==> src/rtl/vram_line_fetcher_if.sv <==
`default_nettype none
// ============================================================================
// Module      : vram_line_fetcher_if
// Description : Bundles the signals between the scanline fetch sequencer and
//               its surroundings: the video timing generator (line_start_i,
//               line_base_i), the VRAM controller video port (vram_addr_o,
//               vram_data_i), the double-buffered line buffer write side
//               (lb_we_o, lb_bank_o, lb_addr_o, lb_data_o) and status
//               (busy_o, done_o, overrun_o, overrun_clr_i).
//               slave  : the fetcher itself.
//               master : the environment driving and observing the fetcher.
// Revision    : 1.0 - initial release
// ============================================================================
interface vram_line_fetcher_if #(
    parameter int LB_AW = 7
);
    logic             line_start_i;
    logic [14:0]      line_base_i;
    logic [14:0]      vram_addr_o;
    logic [31:0]      vram_data_i;
    logic             lb_we_o;
    logic             lb_bank_o;
    logic [LB_AW-1:0] lb_addr_o;
    logic [31:0]      lb_data_o;
    logic             busy_o;
    logic             done_o;
    logic             overrun_o;
    logic             overrun_clr_i;

    modport slave (
        input  line_start_i, line_base_i, vram_data_i, overrun_clr_i,
        output vram_addr_o, lb_we_o, lb_bank_o, lb_addr_o, lb_data_o,
               busy_o, done_o, overrun_o
    );

    modport master (
        output line_start_i, line_base_i, vram_data_i, overrun_clr_i,
        input  vram_addr_o, lb_we_o, lb_bank_o, lb_addr_o, lb_data_o,
               busy_o, done_o, overrun_o
    );
endinterface
`default_nettype wire

==> src/rtl/vram_line_fetcher.sv <==
`default_nettype none
// ============================================================================
// Module      : vram_line_fetcher
// Description : Scanline fetch sequencer. On a line-start pulse it issues
//               WORDS_PER_LINE consecutive VRAM word addresses from the
//               sampled base, captures the read data (one cycle registered
//               latency at the VRAM port) and writes it into the currently
//               selected bank of a double-buffered line buffer.
// Ports       : wb_clk_i   - clock, rising edge
//               wb_reset_i - asynchronous active-low reset
//               bus        - vram_line_fetcher_if.slave (fetch request,
//                            VRAM port, line buffer write port, status)
// Revision    : 1.0 - initial release
// ============================================================================
module vram_line_fetcher #(
    parameter int WORDS_PER_LINE = 80,
    parameter int LB_AW          = 7
) (
    input  wire logic          wb_clk_i,
    input  wire logic          wb_reset_i,
    vram_line_fetcher_if.slave bus
);

    localparam logic [LB_AW-1:0] c_LAST = LB_AW'(WORDS_PER_LINE - 1);

    typedef enum logic [1:0] {
        ST_IDLE  = 2'd0,
        ST_ISSUE = 2'd1,
        ST_DRAIN = 2'd2,
        ST_DONE  = 2'd3
    } state_t;

    state_t           r_state;
    state_t           w_next;

    logic [14:0]      r_vram_addr;
    logic [LB_AW-1:0] r_cnt;
    // Read pipeline: r_rd_valid/r_rd_idx describe the word that is on
    // vram_data_i this cycle; the lb_* registers are the second stage.
    logic             r_rd_valid;
    logic [LB_AW-1:0] r_rd_idx;
    logic             r_lb_we;
    logic [LB_AW-1:0] r_lb_addr;
    logic [31:0]      r_lb_data;
    logic             r_bank;
    logic             r_busy;
    logic             r_done;
    logic             r_overrun;

    logic             w_start;
    logic             w_abort;
    logic             w_last_issue;
    logic             w_capture;

    // ------------------------------------------------------------------
    // Next-state logic
    // ------------------------------------------------------------------
    always_comb begin
        w_start      = bus.line_start_i;
        w_abort      = bus.line_start_i &&
                       ((r_state == ST_ISSUE) || (r_state == ST_DRAIN));
        w_last_issue = (r_cnt == c_LAST);
        // A restart flushes whatever is in flight for the old bank.
        w_capture    = r_rd_valid && !w_abort;
        w_next       = r_state;

        if (w_start) begin
            w_next = ST_ISSUE;
        end else begin
            case (r_state)
                ST_IDLE:  w_next = ST_IDLE;
                ST_ISSUE: if (w_last_issue) w_next = ST_DRAIN;
                // The last read has been captured once nothing is
                // left in the first pipeline stage.
                ST_DRAIN: if (!r_rd_valid) w_next = ST_DONE;
                ST_DONE:  w_next = ST_IDLE;
                default:  w_next = ST_IDLE;
            endcase
        end
    end

    // ------------------------------------------------------------------
    // State register
    // ------------------------------------------------------------------
    always_ff @(posedge wb_clk_i or negedge wb_reset_i) begin
        if (!wb_reset_i) begin
            r_state <= ST_IDLE;
        end else begin
            r_state <= w_next;
        end
    end

    // ------------------------------------------------------------------
    // Address walk, read pipeline and status registers
    // ------------------------------------------------------------------
    always_ff @(posedge wb_clk_i or negedge wb_reset_i) begin
        if (!wb_reset_i) begin
            r_vram_addr <= '0;
            r_cnt       <= '0;
            r_rd_valid  <= 1'b0;
            r_rd_idx    <= '0;
            r_lb_we     <= 1'b0;
            r_lb_addr   <= '0;
            r_lb_data   <= '0;
            r_bank      <= 1'b0;
            r_busy      <= 1'b0;
            r_done      <= 1'b0;
            r_overrun   <= 1'b0;
        end else begin
            if (w_start) begin
                r_vram_addr <= bus.line_base_i;
                r_cnt       <= '0;
                r_bank      <= ~r_bank;
            end else if ((r_state == ST_ISSUE) && !w_last_issue) begin
                // 15-bit add wraps 0x7FFF -> 0x0000 naturally.
                r_vram_addr <= r_vram_addr + 15'd1;
                r_cnt       <= r_cnt + LB_AW'(1);
            end

            r_rd_valid <= (r_state == ST_ISSUE) && !w_start;
            r_rd_idx   <= r_cnt;

            r_lb_we <= w_capture;
            if (w_capture) begin
                r_lb_addr <= r_rd_idx;
                r_lb_data <= bus.vram_data_i;
            end

            r_busy <= (w_next == ST_ISSUE) || (w_next == ST_DRAIN);
            r_done <= (w_next == ST_DONE);

            // Set has priority over clear.
            if (w_abort) begin
                r_overrun <= 1'b1;
            end else if (bus.overrun_clr_i) begin
                r_overrun <= 1'b0;
            end
        end
    end

    assign bus.vram_addr_o = r_vram_addr;
    assign bus.lb_we_o     = r_lb_we;
    assign bus.lb_bank_o   = r_bank;
    assign bus.lb_addr_o   = r_lb_addr;
    assign bus.lb_data_o   = r_lb_data;
    assign bus.busy_o      = r_busy;
    assign bus.done_o      = r_done;
    assign bus.overrun_o   = r_overrun;

endmodule
`default_nettype wire

==> src/flat_wrapper.sv <==
// flat-port wrapper written by rule: the top's interface ports become plain ports
module vram_line_fetcher_flat 
#(
    parameter int WORDS_PER_LINE = 80,
    parameter int LB_AW          = 7
)
  (wb_clk_i, wb_reset_i, bus_line_start_i, bus_line_base_i, bus_vram_data_i, bus_overrun_clr_i, bus_vram_addr_o, bus_lb_we_o, bus_lb_bank_o, bus_lb_addr_o, bus_lb_data_o, bus_busy_o, bus_done_o, bus_overrun_o);
  vram_line_fetcher_if #(.LB_AW(LB_AW)) bus_i ();
  input  wire logic wb_clk_i;
  input  wire logic wb_reset_i;
  input wire logic [$bits(bus_i.line_start_i)-1:0] bus_line_start_i;
  input wire logic [$bits(bus_i.line_base_i)-1:0] bus_line_base_i;
  input wire logic [$bits(bus_i.vram_data_i)-1:0] bus_vram_data_i;
  input wire logic [$bits(bus_i.overrun_clr_i)-1:0] bus_overrun_clr_i;
  output wire logic [$bits(bus_i.vram_addr_o)-1:0] bus_vram_addr_o;
  output wire logic [$bits(bus_i.lb_we_o)-1:0] bus_lb_we_o;
  output wire logic [$bits(bus_i.lb_bank_o)-1:0] bus_lb_bank_o;
  output wire logic [$bits(bus_i.lb_addr_o)-1:0] bus_lb_addr_o;
  output wire logic [$bits(bus_i.lb_data_o)-1:0] bus_lb_data_o;
  output wire logic [$bits(bus_i.busy_o)-1:0] bus_busy_o;
  output wire logic [$bits(bus_i.done_o)-1:0] bus_done_o;
  output wire logic [$bits(bus_i.overrun_o)-1:0] bus_overrun_o;
  assign bus_i.line_start_i = bus_line_start_i;
  assign bus_i.line_base_i = bus_line_base_i;
  assign bus_i.vram_data_i = bus_vram_data_i;
  assign bus_i.overrun_clr_i = bus_overrun_clr_i;
  assign bus_vram_addr_o = bus_i.vram_addr_o;
  assign bus_lb_we_o = bus_i.lb_we_o;
  assign bus_lb_bank_o = bus_i.lb_bank_o;
  assign bus_lb_addr_o = bus_i.lb_addr_o;
  assign bus_lb_data_o = bus_i.lb_data_o;
  assign bus_busy_o = bus_i.busy_o;
  assign bus_done_o = bus_i.done_o;
  assign bus_overrun_o = bus_i.overrun_o;
  vram_line_fetcher #(.WORDS_PER_LINE(WORDS_PER_LINE), .LB_AW(LB_AW)) u_core (.wb_clk_i(wb_clk_i), .wb_reset_i(wb_reset_i), .bus(bus_i));
endmodule
==> config.mk <==
export PLATFORM = asap7
export DESIGN_NAME = vram_line_fetcher_flat
export DESIGN_NICKNAME = d
export VERILOG_FILES = /design/src/rtl/vram_line_fetcher_if.sv /design/src/rtl/vram_line_fetcher.sv /design/src/flat_wrapper.sv
export SDC_FILE = /design/constraint.sdc
export NUM_CORES = 1
export LEC_CHECK = 0
export ABC_AREA = 0
export BUFFER_PORTS_ARGS = -buffer_cell BUFx2_ASAP7_75t_R
export CAP_MARGIN = 20
export CORE_UTILIZATION = 60
export CORNER = TC
export CTS_BUF_LIST = BUFx8_ASAP7_75t_R
export DETAILED_ROUTE_END_ITERATION = 8
export PLACE_DENSITY = 0.95
export RECOVER_POWER = 100
export SETUP_SLACK_MARGIN = 50.0
export SLEW_MARGIN = 20
export SYNTH_ARGS = -nofsm -noshare
export SYNTH_HDL_FRONTEND = slang
export SYNTH_SLANG_ARGS = --single-unit
==> constraint.sdc <==
# times in ps, capacitances in fF
create_clock -name wb_clk_i -period 796 [get_ports wb_clk_i]
set_input_delay 79.6 -clock wb_clk_i [delete_from_list [all_inputs] [get_ports wb_clk_i]]
set_output_delay 79.6 -clock wb_clk_i [all_outputs]
set_load 5 [all_outputs]
# ---- Word-level counts from Yosys, hierarchy flattened
# Index checks and enable logic that the tools add are counted.
dict set report word_totals {
  regBits 76
  input_bits 51
  word_cells 45
  output_inout_bits 59
}
dict set report op_classes {
  eq_ne 7
  add_sub_neg 2
  mux 10
  bitwise_logic 1
  n_reduce_logical 13
}
# operator n
set ops {}
lappend ops {{$mux W15} 2}
lappend ops {{$add A15 B1 Y15 const B} 1}
lappend ops {{$mux W7} 2}
lappend ops {{$eq A2 B2 Y1 const B} 4}
lappend ops {{$add A7 B1 Y7 const B} 1}
lappend ops {{$eq A7 B7 Y1 const B} 1}
lappend ops {{$mux W2} 3}
lappend ops {{$pmux W2 S3} 1}
lappend ops {{$eq A2 B1 Y1 const B} 2}
lappend ops {{$logic_and A1 B1 Y1} 4}
lappend ops {{$reduce_bool A2 Y1} 2}
lappend ops {{$logic_not A1 Y1} 3}
lappend ops {{$logic_not A2 Y1} 1}
lappend ops {{$logic_or A1 B1 Y1} 2}
lappend ops {{$mux W1} 2}
lappend ops {{$reduce_or A2 Y1} 1}
lappend ops {{$not A1 Y1} 1}

# ---- Depth between registers and ports, before layout
# Gate-level depths: netlist of the first run.
dict set report depth {
  word_depth 6
  mapped_depth 7
  mapped_depth_nobuf 5
}

# ---- Least setup slack after synthesis of the first run
# OpenSTA, ideal clock, no wires.
dict set report synth_path {
  path_type {register to register}
  start {register u_core.r_cnt[1]}
  end {register u_core.r_vram_addr[5] (netlist: u_core.bus.vram_addr_o[5])}
  period_less_slack_ps 281.7
  setup_time_ps 8.6
  slack_ps 514.3
  stages_incl_launch_ff 7
  arrival_ps 273.1
  n_path_buf 2
  required_ps 787.4
  cell_sequence {DFFASRHQNx1 > OR4x1 > BUFx6f > OR3x2 > BUFx6f > OA211x2 > AO221x2}
}
dict set report synth_between {
  elab_chain_cells 4
}
# element line
set synth_lines {}
lappend synth_lines {{start: declaration} vram_line_fetcher.sv:37} ;# logic [LB_AW-1:0] r_cnt;
lappend synth_lines {{start signal: assignment} vram_line_fetcher.sv:117} ;# r_cnt <= r_cnt + LB_AW'(1);
lappend synth_lines {{$eq A7 B7 Y1} vram_line_fetcher.sv:62} ;# w_last_issue = (r_cnt == c_LAST);
lappend synth_lines {{$logic_not A1 Y1} vram_line_fetcher.sv:114} ;# end else if ((r_state == ST_ISSUE) && !w_last_issue) begin
lappend synth_lines {{$logic_and A1 B1 Y1} vram_line_fetcher.sv:114}
lappend synth_lines {{$reduce_bool A2 Y1 (no line)} -}
lappend synth_lines {{end signal: assignment} vram_line_fetcher.sv:111} ;# r_vram_addr <= bus.line_base_i;
lappend synth_lines {{end signal: assignment} vram_line_fetcher.sv:116} ;# r_vram_addr <= r_vram_addr + 15'd1;
lappend synth_lines {{end: declaration} vram_line_fetcher.sv:36} ;# logic [14:0] r_vram_addr;
# No other way between the ends.
# A chain may end at the register's enable or synchronous reset.

# ---- Worst setup path in the final report of the first run
dict set report layout_path {
  start {register u_core.r_state[0]}
  end {register u_core.r_lb_data[4] (netlist: u_core.bus.lb_data_o[4])}
}
dict set report layout_between {
  elab_chain_cells 5
  elab_cells_between_ends 6
  classes_between {2 x eq/ne; 4 x reduce/logical}
}
# element line
set layout_lines {}
lappend layout_lines {{start: declaration} vram_line_fetcher.sv:33} ;# state_t r_state;
lappend layout_lines {{start signal: assignment} vram_line_fetcher.sv:89} ;# r_state <= w_next;
lappend layout_lines {{$eq A2 B1 Y1 / $eq A2 B2 Y1 (equally long branches)} vram_line_fetcher.sv:61} ;# ((r_state == ST_ISSUE) || (r_state == ST_DRAIN));
lappend layout_lines {{$logic_or A1 B1 Y1 *} vram_line_fetcher.sv:61}
lappend layout_lines {{$logic_and A1 B1 Y1 *} vram_line_fetcher.sv:60} ;# w_abort = bus.line_start_i &&
lappend layout_lines {{$logic_not A1 Y1 *} vram_line_fetcher.sv:64} ;# w_capture = r_rd_valid && !w_abort;
lappend layout_lines {{$logic_and A1 B1 Y1 *} vram_line_fetcher.sv:64}
lappend layout_lines {{end signal: assignment} vram_line_fetcher.sv:126} ;# r_lb_data <= bus.vram_data_i;
lappend layout_lines {{end: declaration} vram_line_fetcher.sv:44} ;# logic [31:0] r_lb_data;
# Mark *: on every way between the ends. The rest lies on a longest branch, timed or not.

==> out/metrics.csv, run 1 <==
stage;metric;value;unit
synth;syn_area;54.7;um^2
floorplan;die_y;11.5;um
worst_setup_path;critPathLaunch;u_core.r_state[0]$_DFF_PN0_;
global_routing;grt_max_degree;77;
routing;routedWlPerCell;1.81;um
power;peakVddDrop;1600;uV
synth;synth.yosys.seq_area_share;52.7;%
worst_setup_path;reg2reg_from;u_core.r_state[0]$_DFF_PN0_;
power;p_comb_share;26.9;%
placed_design;dp.final_hpwl;826;um
synth;synthXorXnorAreaFrac;0.880;%
clock_network;clkSinkCount;76;
worst_setup_path;critPathMaxFanout;43;
job;drv_cap;0;
timing;max_slew_margin;30.9;%
floorplan;fp.dieW;11.5;um
timing;hold_viol;0;
power;p_leak;44.3;nW
global_routing;grt_pass1_wl;1780;um
clock_network;cts_resized;0;
routing;dr.pass1.iters;4;
power;p_sw;0.0969;mW
timing;tightest_slew;221;ps
synth;ys_dominant_reg_cell;DFFASRHQNx1;
synth;ys_ff_latch;76;
final_layout;synthToLayoutAreaGrowth;26.5;%
power;power.internal;0.176;mW
floorplan;io_pins;110;
final_layout;nets;603;
synth;yosys-top-cells-area;DFFASRHQNx1, AND2x2, AO21x1;
worst_setup_path;cp_data_required_time;842;ps
min_path;hold_class;primary input to async pin;
placed_design;globalplace.congestion;0.531;
placed_design;port_buffers;109;
floorplan;dieArea;133;um^2
clock_network;cts_root_buf;BUFx8;
routing;vias;4091;
synth;synthTopCellsByCount;DFFASRHQNx1, INVx1, AND2x2, AO21x1, NAND2x1;
synth;synth_top_cell_area_share;52.7;%
clock_network;hold_buffers;0;
routing;drtAntennaViolNets;0;
worst_setup_path;startpoint_type;register;
clock_network;htreeDepth;3;
global_routing;grt_overflow;0;
timing;clock_skew;3.43;ps
worst_setup_path;critPathArrivalTime;516;ps
floorplan;core_region_area;89.8;um^2
synth;ys_types;35;
final_layout;drive_gt1_share;37.0;%
global_routing;grtUsageTotal;10.2;%
worst_setup_path;endpoint_kind;register;
timing;rsz0062_at_grt;false;
clock_network;cts_tree;built;
routing;via_per_inst;6.52;
timing;fin_setup_tns;0;ps
power;swShare;35.5;%
synth;synth_compound_area_share;16.2;%
synth;synth.largest_area_cell;DFFASRHQNx1;
clock_network;clk_pin_slew;19;ps
floorplan;initial_core_util;60.9;%
clock_network;cts_buffers;9;
worst_setup_path;crit_type;register to register;
timing;post-route-period-util;59.0;%
global_routing;grt_pass1_vias;3769;
synth;netlist_instances;372;
routing;drt_iter0_drc;132;
timing;setup_viol;0;
clock_network;clk_latency;54;ps
routing;wl;1130;um
final_layout;design_area;69.2;um^2
timing;finalCriticalPeriod;470;ps
power;cellPowerDensity;3940;mW/mm^2
synth;synth_warnings;1;
routing;drc;0;
clock_network;postCtsSetupBuffers;0;
timing;drv_slew;0;
final_layout;utilization;77.0;%
final_layout;fillers;391;
synth;avgSynthCellArea;0.147;um^2
synth;synth-adder-area-share;0;%
run_status;status;finished clean;
synth;synth-simple-area-share;21.4;%
placed_design;place_area;66.5;um^2
synth;synth.most_common_cell;DFFASRHQNx1;
power;p_seq_share;39.4;%
clock_network;clock_path_buffers;2;
power;clockPowerShare;33.6;%
synth;synth_comb_area_leader;simple AND/OR/NAND/NOR gates;
synth;synthArstFlopShare;100;%
final_layout;insertedDiodeCount;0;
floorplan;rows;35;
timing;fmaxAchievable;2130;MHz
==> layer usage <==
layer | track usage, % | vias up | wire [um]
M7 | 0 | - | 0
M6 | 0 | 0 | 0
M5 | 2.80 | 0 | 36
M4 | 4.46 | 47 | 187
M3 | 19.9 | 346 | 548
M2 | 23.5 | 2196 | 362
M1 | - | 1502 | -
==> power groups by stage <==
stage | Combinational [mW] | Sequential, mW | Clock, mW
global route | 0.0764 | 0.108 | 0.0954
global placement | 0.0720 | 0.109 | 0
detailed placement | 0.0730 | 0.109 | 0
CTS | 0.0733 | 0.107 | 0.0919
finish | 0.0735 | 0.107 | 0.0917
floorplan | 0.0524 | 0.108 | 0
==> state kept, by name, indices dropped and copies added (netlist names) <==
name and cells:
u_core.r_cnt 7, u_core.r_rd_valid 1, u_core.bus.overrun_o 1, u_core.bus.lb_bank_o 1, u_core.r_state 2, u_core.bus.lb_data_o 32, u_core.bus.busy_o 1, u_core.bus.vram_addr_o 15
u_core.r_rd_idx 7, u_core.bus.lb_we_o 1, u_core.bus.done_o 1, u_core.bus.lb_addr_o 7
==> critical path, stage by stage, from the launching register on <==
cell	delay, ps
DFFASRHQNx1	82
XOR2x2	48
AO21x1	104
INVx1	53
BUFx2	83
AND2x2	46
AO21x1	23
==> cells in the final DEF, fill, tap and decap left out, types with 2 or more instances in the layout <==
cell | Yosys | final
AO221x2 | 2 | 2
INVx3 | 0 | 2
AO21x1 | 38 | 38
TIEHIx1 | 1 | 76
AO221x1 | 6 | 6
BUFx8 | 0 | 10
INVx1 | 73 | 73
OA21x2 | 10 | 10
INVx5 | 0 | 3
DFFASRHQNx1 | 76 | 76
AND3x1 | 9 | 9
AND2x2 | 45 | 45
AND4x1 | 3 | 3
OR5x1 | 6 | 6
OA211x2 | 5 | 5
OA31x2 | 4 | 4
AOI21x1 | 3 | 3
OR3x1 | 9 | 10
XNOR2x2 | 2 | 2
NOR3x1 | 4 | 4
AO222x2 | 2 | 2
BUFx2 | 14 | 113
AO31x2 | 3 | 3
NOR2x1 | 13 | 13
NAND2x1 | 17 | 17
OR4x1 | 12 | 12
==> layout make-up <==
cell class	instances	area, um^2	share of cell area [%]
clock inverters	6	0.773	1.12
tie cells	76	3.32	4.81
repair buffers	113	8.24	11.9
flip-flops and latches	76	28.8	41.7
clock buffers	10	1.75	2.53
well taps	70	2.04	2.95
multi-input cells	203	21.0	30.4
inverters	73	3.19	4.62
==> worst paths after layout <==
path | cells after the start | endpoint | slack [ps]
worst max-delay path | 6 | u_core.bus.lb_data_o[4]$_DFFE_PN0P_ | 326
worst max register to register | 6 | u_core.bus.lb_data_o[4]$_DFFE_PN0P_ | 326
worst min-delay path | 2 | u_core.bus.lb_data_o[30]$_DFFE_PN0P_ | 30
worst min register to register | 1 | u_core.r_rd_idx[3]$_DFF_PN0_ | 54
min in group wb_clk_i | 3 | u_core.bus.vram_addr_o[1]$_DFFE_PN0P_ | 50
max in group asynchronous | 4 | u_core.bus.lb_data_o[4]$_DFFE_PN0P_ | 561
==> stage by stage <==
step | hold WS, ps | setup slack, ps | cells | power, mW
global placement | 55.7 | 341 | 609 | 0.181
CTS | 50.3 | 366 | 625 | 0.273
detailed placement | 58.6 | 326 | 609 | 0.182
finish | 30.2 | 326 | 627 | 0.273
global route | 28.9 | 321 | 627 | 0.280
floorplan | 53.6 | 514 | 447 | 0.160
==> logic make-up (layout without fill, tap and decap cells) <==
kind of cell / Yosys count / in the layout
buf+inv: 92 / 202
flops: 76 / 76
compound gates: 76 / 76
xor+xnor: 3 / 3
other cells: 1 / 76
simple gates: 124 / 124
Power figures use the tool's default switching activity.
==> inputs of run 2 (changes only) <==
- CORE_UTILIZATION: 60 -> 55
- PLACE_DENSITY: 0.95 -> 0.94
- clock period: 796 -> 480 ps (I/O delays scaled with it)
==> out/metrics.csv, run 2 (synthesis results as in run 1) <==
stage;metric;value;unit;change
worst_setup_path;r2r_setup_slack;110;ps;-216 ps
placed_design;port_buffers;109;;unchanged
floorplan;initial_core_util;56.6;%;-4.3 points
worst_setup_path;cp-endpoint;u_core.bus.lb_data_o[17]$_DFFE_PN0P_;;
power;power.internal;0.288;mW;+64%
floorplan;core_region_area;96.6;um^2;+7.5%
placed_design;globalplace.congestion;0.545;;+2.6%
worst_setup_path;ff2ff_path_depth;6;;unchanged
timing;tightest_slew;230;ps;+8.85 ps
final_layout;insertedDiodeCount;0;;unchanged
clock_network;cts_tree;built;;
worst_setup_path;startpoint_type;register;;
worst_setup_path;critPathMaxFanout;30;;-30%
power;clockPowerShare;31.8;%;-1.8 points
worst_setup_path;critPathLaunch;u_core.r_state[1]$_DFF_PN0_;;
worst_setup_path;cp_data_required_time;514;ps;-329 ps
power;p_comb_share;27.6;%;+0.7 points
routing;drt_iter0_drc;135;;+2.3%
final_layout;nets;602;;-0.17%
worst_setup_path;endpoint_kind;register;;
global_routing;grt_pass1_vias;3782;;+0.34%
clock_network;clk_pin_slew;15;ps;-3 ps
clock_network;cts_root_buf;BUFx8;;
floorplan;io_pins;110;;unchanged
clock_network;cts_resized;0;;unchanged
timing;finalCriticalPeriod;370;ps;-99.9 ps
min_path;hp-start;bus_line_base_i[3];;
timing;setup_viol;0;;unchanged
clock_network;postCtsSetupBuffers;0;;unchanged
clock_network;hold_buffers;0;;unchanged
final_layout;largest_register_ffs;32;;unchanged
power;p_seq_share;40.6;%;+1.2 points
timing;drv_slew;0;;unchanged
clock_network;htreeDepth;3;;unchanged
worst_setup_path;rr_endpoint;u_core.bus.lb_data_o[17]$_DFFE_PN0P_;;
power;p_leak;44.0;nW;-0.74%
min_path;hold_class;primary input to register;;
power;p_sw;0.151;mW;+56%
final_layout;final_cells;627;;unchanged
global_routing;grtUsageTotal;9.47;%;-0.77 points
placed_design;dp.final_hpwl;808;um;-2.2%
timing;hold_viol;0;;unchanged
final_layout;drive_gt1_share;36.6;%;-0.41 points
floorplan;rows;36;;+2.9%
clock_network;clock_path_buffers;2;;unchanged
clock_network;cts_buffers;9;;unchanged
global_routing;grt_pass1_wl;1750;um;-1.9%
worst_setup_path;critPathArrivalTime;404;ps;-113 ps
global_routing;grt_max_degree;51;;-34%
timing;fmaxAchievable;2700;MHz;+27%
routing;dr.pass1.iters;4;;unchanged
timing;clock_skew;3.01;ps;-0.412 ps
run_status;status;finished clean;;
global_routing;grt_overflow;0;;unchanged
routing;drc;0;;unchanged
routing;routedWlPerCell;1.73;um;-4.6%
power;peakVddDrop;2740;uV;+71%
routing;via_per_inst;6.40;;-2.0%
floorplan;fp.dieW;12.0;um;+3.7%
routing;wl;1080;um;-4.6%
final_layout;final_cell_mix;BUFx2, DFFASRHQNx1, TIEHIx1, INVx1, AND2x2;;
job;drv_cap;0;;unchanged
timing;post-route-period-util;77.1;%;+18 points
placed_design;dp_cells;612;;+0.49%
routing;vias;4011;;-2.0%
power;cellPowerDensity;6390;mW/mm^2;+62%
final_layout;layout_commonest_cell;BUFx2;;
routing;drtAntennaViolNets;0;;unchanged
final_layout;fillers;484;;+24%
floorplan;die_y;12.0;um;+3.7%
clock_network;clk_latency;53;ps;about the same
timing;rsz0062_at_grt;false;;
timing;fin_setup_tns;0;ps;unchanged
clock_network;clkSinkCount;76;;unchanged
power;swShare;34.4;%;-1.1 points
final_layout;synthToLayoutAreaGrowth;25.7;%;
worst_setup_path;crit_type;register to register;;
worst_setup_path;reg2reg_from;u_core.r_state[1]$_DFF_PN0_;;
floorplan;dieArea;143;um^2;+7.5%
timing;max_slew_margin;28.1;%;-2.8 points
==> run 2: changes by cell type in the layout (fill, tap and decap cells not counted), sizes merged <==
cell and change:
BUF -1, CKINVDC -1
==> run 2: area by class of cell <==
cell class                      instances  area, um^2  area share [%]
Clock inverter                          5       0.350           0.509
Inverter                               73        3.19            4.65
Clock buffer                           10        1.75            2.55
Sequential cell                        76        28.8            41.9
Timing Repair Buffer                  112        8.18            11.9
Tie cell                               76        3.32            4.84
Multi-Input combinational cell        203        21.0            30.6
Tap cell                               72        2.10            3.05
==> run 2: worst min-delay path by stage <==
stage,end,slack (ps),cells past startpoint
3_5_place_dp,u_core.r_rd_idx[3]$_DFF_PN0_,57,1
3_3_place_gp,u_core.r_rd_idx[3]$_DFF_PN0_,56,1
5_1_grt,u_core.bus.vram_addr_o[4]$_DFFE_PN0P_,20,2
4_1_cts,u_core.bus.vram_addr_o[4]$_DFFE_PN0P_,21,2
6_report,u_core.bus.vram_addr_o[3]$_DFFE_PN0P_,22,2
2_1_floorplan,u_core.bus.busy_o$_DFF_PN0_,27,0
==> run 2: metal layers <==
| metal | vias to the layer above | wire length [um] | GRT usage (%) |
|---|---|---|---|
| M7 | - | 0 | 0 |
| M6 | 0 | 0 | 0 |
| M5 | 0 | 46 | 2.98 |
| M4 | 47 | 174 | 3.60 |
| M3 | 319 | 506 | 18.4 |
| M2 | 2146 | 354 | 22.0 |
| M1 | 1499 | - | - |
==> run 2: worst max-delay path, stage by stage, from the launching register on <==
cell and delay [ps]:
DFFASRHQNx1 81, XOR2x2 42, AO21x1 25, INVx1 66, BUFx2 78, AND2x2 36, AO21x1 17
==> run 2: power by group through the flow <==
| stage | Clock (mW) | Combinational, mW | Sequential [mW] |
|---|---|---|---|
| floorplan | 0 | 0.0870 | 0.179 |
| global placement | 0 | 0.120 | 0.181 |
| detailed placement | 0 | 0.122 | 0.181 |
| CTS | 0.141 | 0.122 | 0.178 |
| global route | 0.148 | 0.127 | 0.179 |
| finish | 0.140 | 0.121 | 0.178 |
==> run 2: through the flow <==
step                hold WS, ps  utilization (%)  total power [mW]  cell area (um^2)  setup WS, ps
CTS                        21.0             71.3             0.441              68.8           146
finish                     21.7             71.2             0.439              68.7           110
global route               20.2             71.2             0.453              68.7          96.9
floorplan                  26.8                -             0.266              57.9           198
detailed placement         56.9             69.1             0.303              66.7           126
global placement           55.9             69.1             0.301              66.7           134
==> inputs of run 3 (changes only) <==
- CORE_UTILIZATION: 55 -> 50
- PLACE_DENSITY: 0.94 -> 0.91
- clock period: 480 -> 310 ps (I/O delays scaled with it)
==> out/metrics.csv, run 3 (synthesis results as in run 1) <==
stage;metric;value;unit;change
worst_setup_path;cp_data_required_time;357;ps;-156 ps
run_status;violations;max-slew violations;;
worst_setup_path;rr_endpoint;u_core.bus.vram_addr_o[8]$_DFFE_PN0P_;;
worst_setup_path;critPathLaunch;u_core.r_cnt[1]$_DFFE_PN0P_;;
worst_setup_path;r2r_setup_slack;26;ps;-84 ps
timing;setup_viol;0;;unchanged
timing;hold_viol;0;;unchanged
timing;clock_skew;2.90;ps;-0.117 ps
global_routing;grt_overflow;0;;unchanged
final_layout;final_cell_mix;BUFx2, DFFASRHQNx1, TIEHIx1, INVx1, AND2x2;;
routing;routedWlPerCell;1.73;um;+0.28%
floorplan;initial_core_util;51.1;%;-5.5 points
floorplan;io_pins;110;;unchanged
floorplan;core_region_area;107;um^2;+11%
clock_network;cts_buffers;9;;unchanged
timing;max_slew_margin;-4.17;%;-32 points
clock_network;cts_tree;built;;
final_layout;layout_commonest_cell;BUFx2;;
final_layout;drive_gt1_share;41.0;%;+4.5 points
global_routing;grt_pass1_vias;3978;;+5.2%
routing;dr.pass1.iters;4;;unchanged
worst_setup_path;critPathArrivalTime;331;ps;-73 ps
global_routing;grt_max_degree;77;;+51%
placed_design;dp_cells;626;;+2.3%
final_layout;largest_register_ffs;32;;unchanged
routing;via_per_inst;6.25;;-2.4%
floorplan;rows;38;;+5.6%
placed_design;port_buffers;109;;unchanged
floorplan;dieArea;155;um^2;+8.3%
power;cellPowerDensity;9710;mW/mm^2;+52%
power;p_leak;49.1;nW;+12%
min_path;hp-start;bus_line_base_i[3];;
timing;drv_slew;77;;+77
placed_design;globalplace.congestion;0.509;;-6.6%
floorplan;die_y;12.5;um;+4.1%
clock_network;clk_pin_slew;17;ps;+2 ps
timing;fin_setup_tns;0;ps;unchanged
worst_setup_path;startpoint_type;register;;
routing;vias;4172;;+4.0%
timing;tightest_slew;333;ps;+103 ps
worst_setup_path;critPathMaxFanout;8;;-73%
final_layout;final_cells;668;;+6.5%
final_layout;fillers;523;;+8.1%
routing;drc;0;;unchanged
final_layout;insertedDiodeCount;0;;unchanged
power;power;0.699;mW;+59%
worst_setup_path;ff2ff_path_depth;5;;-1
final_layout;nets;638;;+6.0%
worst_setup_path;reg2reg_from;u_core.r_cnt[1]$_DFFE_PN0P_;;
min_path;hold_class;primary input to register;;
clock_network;clk_latency;54;ps;about the same
worst_setup_path;endpoint_kind;register;;
clock_network;htreeDepth;3;;unchanged
routing;drtAntennaViolNets;0;;unchanged
timing;rsz0062_at_grt;true;;
global_routing;grt_pass1_wl;1860;um;+6.3%
clock_network;clock_path_buffers;2;;unchanged
timing;post-route-period-util;91.5;%;+14 points
timing;fmaxAchievable;3530;MHz;+30%
clock_network;cts_root_buf;BUFx8;;
timing;finalCriticalPeriod;284;ps;-86.3 ps
placed_design;dp.final_hpwl;825;um;+2.2%
final_layout;synthToLayoutAreaGrowth;31.8;%;
min_path;hold_depth;2;;unchanged
floorplan;fp.dieW;12.5;um;+4.1%
global_routing;grtUsageTotal;9.33;%;-0.14 points
min_path;min_to;u_core.bus.vram_addr_o[3]$_DFFE_PN0P_;;
job;drv_cap;0;;unchanged
routing;wl;1160;um;+6.8%
routing;drt_iter0_drc;127;;-5.9%
worst_setup_path;crit_type;register to register;;
clock_network;clkSinkCount;76;;unchanged
run_status;status;finished, violations left;;
power;peakVddDrop;4940;uV;+80%
final_layout;utilization;67.4;%;-3.8 points
-- run 3: cell types whose count changed in the layout (fill, tap and decap cells not counted), sizes merged --
| cell | before | now |
|---|---|---|
| BUF | 122 | 158 |
| INV | 78 | 79 |
-- run 3: final cells by class --
class | count | area [um^2] | area share (%)
flip-flops and latches | 76 | 28.8 | 40.0
repair buffers | 148 | 11.2 | 15.5
clock inverters | 6 | 0.467 | 0.648
tie cells | 76 | 3.32 | 4.61
well taps | 76 | 2.22 | 3.08
multi-input cells | 203 | 21.1 | 29.3
clock buffers | 10 | 1.75 | 2.43
inverters | 73 | 3.19 | 4.43
-- run 3: worst max-delay path by stage --
stage / end / slack [ps]
6_report: u_core.bus.vram_addr_o[8]$_DFFE_PN0P_ / 26
5_1_grt: u_core.bus.vram_addr_o[8]$_DFFE_PN0P_ / 21
4_1_cts: u_core.r_cnt[6]$_DFFE_PN0P_ / 39
3_5_place_dp: u_core.bus.vram_addr_o[6]$_DFFE_PN0P_ / 22
3_3_place_gp: u_core.bus.vram_addr_o[5]$_DFFE_PN0P_ / 32
2_1_floorplan: u_core.bus.vram_addr_o[5]$_DFFE_PN0P_ / 28
-- run 3: per-stage QoR --
step	instance area, um^2	setup slack [ps]	hold WS (ps)
floorplan	58.3	28.3	9.84
global placement	67.9	31.8	56.2
detailed placement	67.9	22.1	58.1
CTS	71.9	39.3	1.39
global route	72.0	20.9	2.24
finish	72.0	26.3	4.10
-- run 3: worst max-delay path: stages, from the launching register on --
cell and delay, ps:
DFFASRHQNx1 61, OR4x1 59, OR3x1 57, BUFx2 39
AND3x1 20, AO222x2 39
-- run 3: metal layers --
metal	GRT usage (%)	vias to the layer above	part of all wire, %	wire (um)
M7	0	-	0	0
M6	0	0	0	0
M5	2.94	0	2.9	33
M4	3.21	41	14	157
M3	18.7	299	49	572
M2	21.1	2260	34	392
M1	-	1572	-	-
-- run 3: power breakdown --
| group | switching (mW) | internal [mW] |
|---|---|---|
| combinational | 0.122 | 0.0816 |
| clock | 0.108 | 0.117 |
| sequential | 0.0136 | 0.257 |
| total | 0.243 | 0.456 |
-- run 3: repair_timing --
| item | in CTS | in global routing |
|---|---|---|
| resized for setup | 4 | 4 |
| setup buffers | 17 | 6 |
| hold buffers | 1 | 2 |
| gates cloned | 0 | 0 |
| pin swaps | 8 | 8 |
| endpoints found under the hold margin | 1 | 4 |
| endpoints found under the setup margin | 53 | 35 |
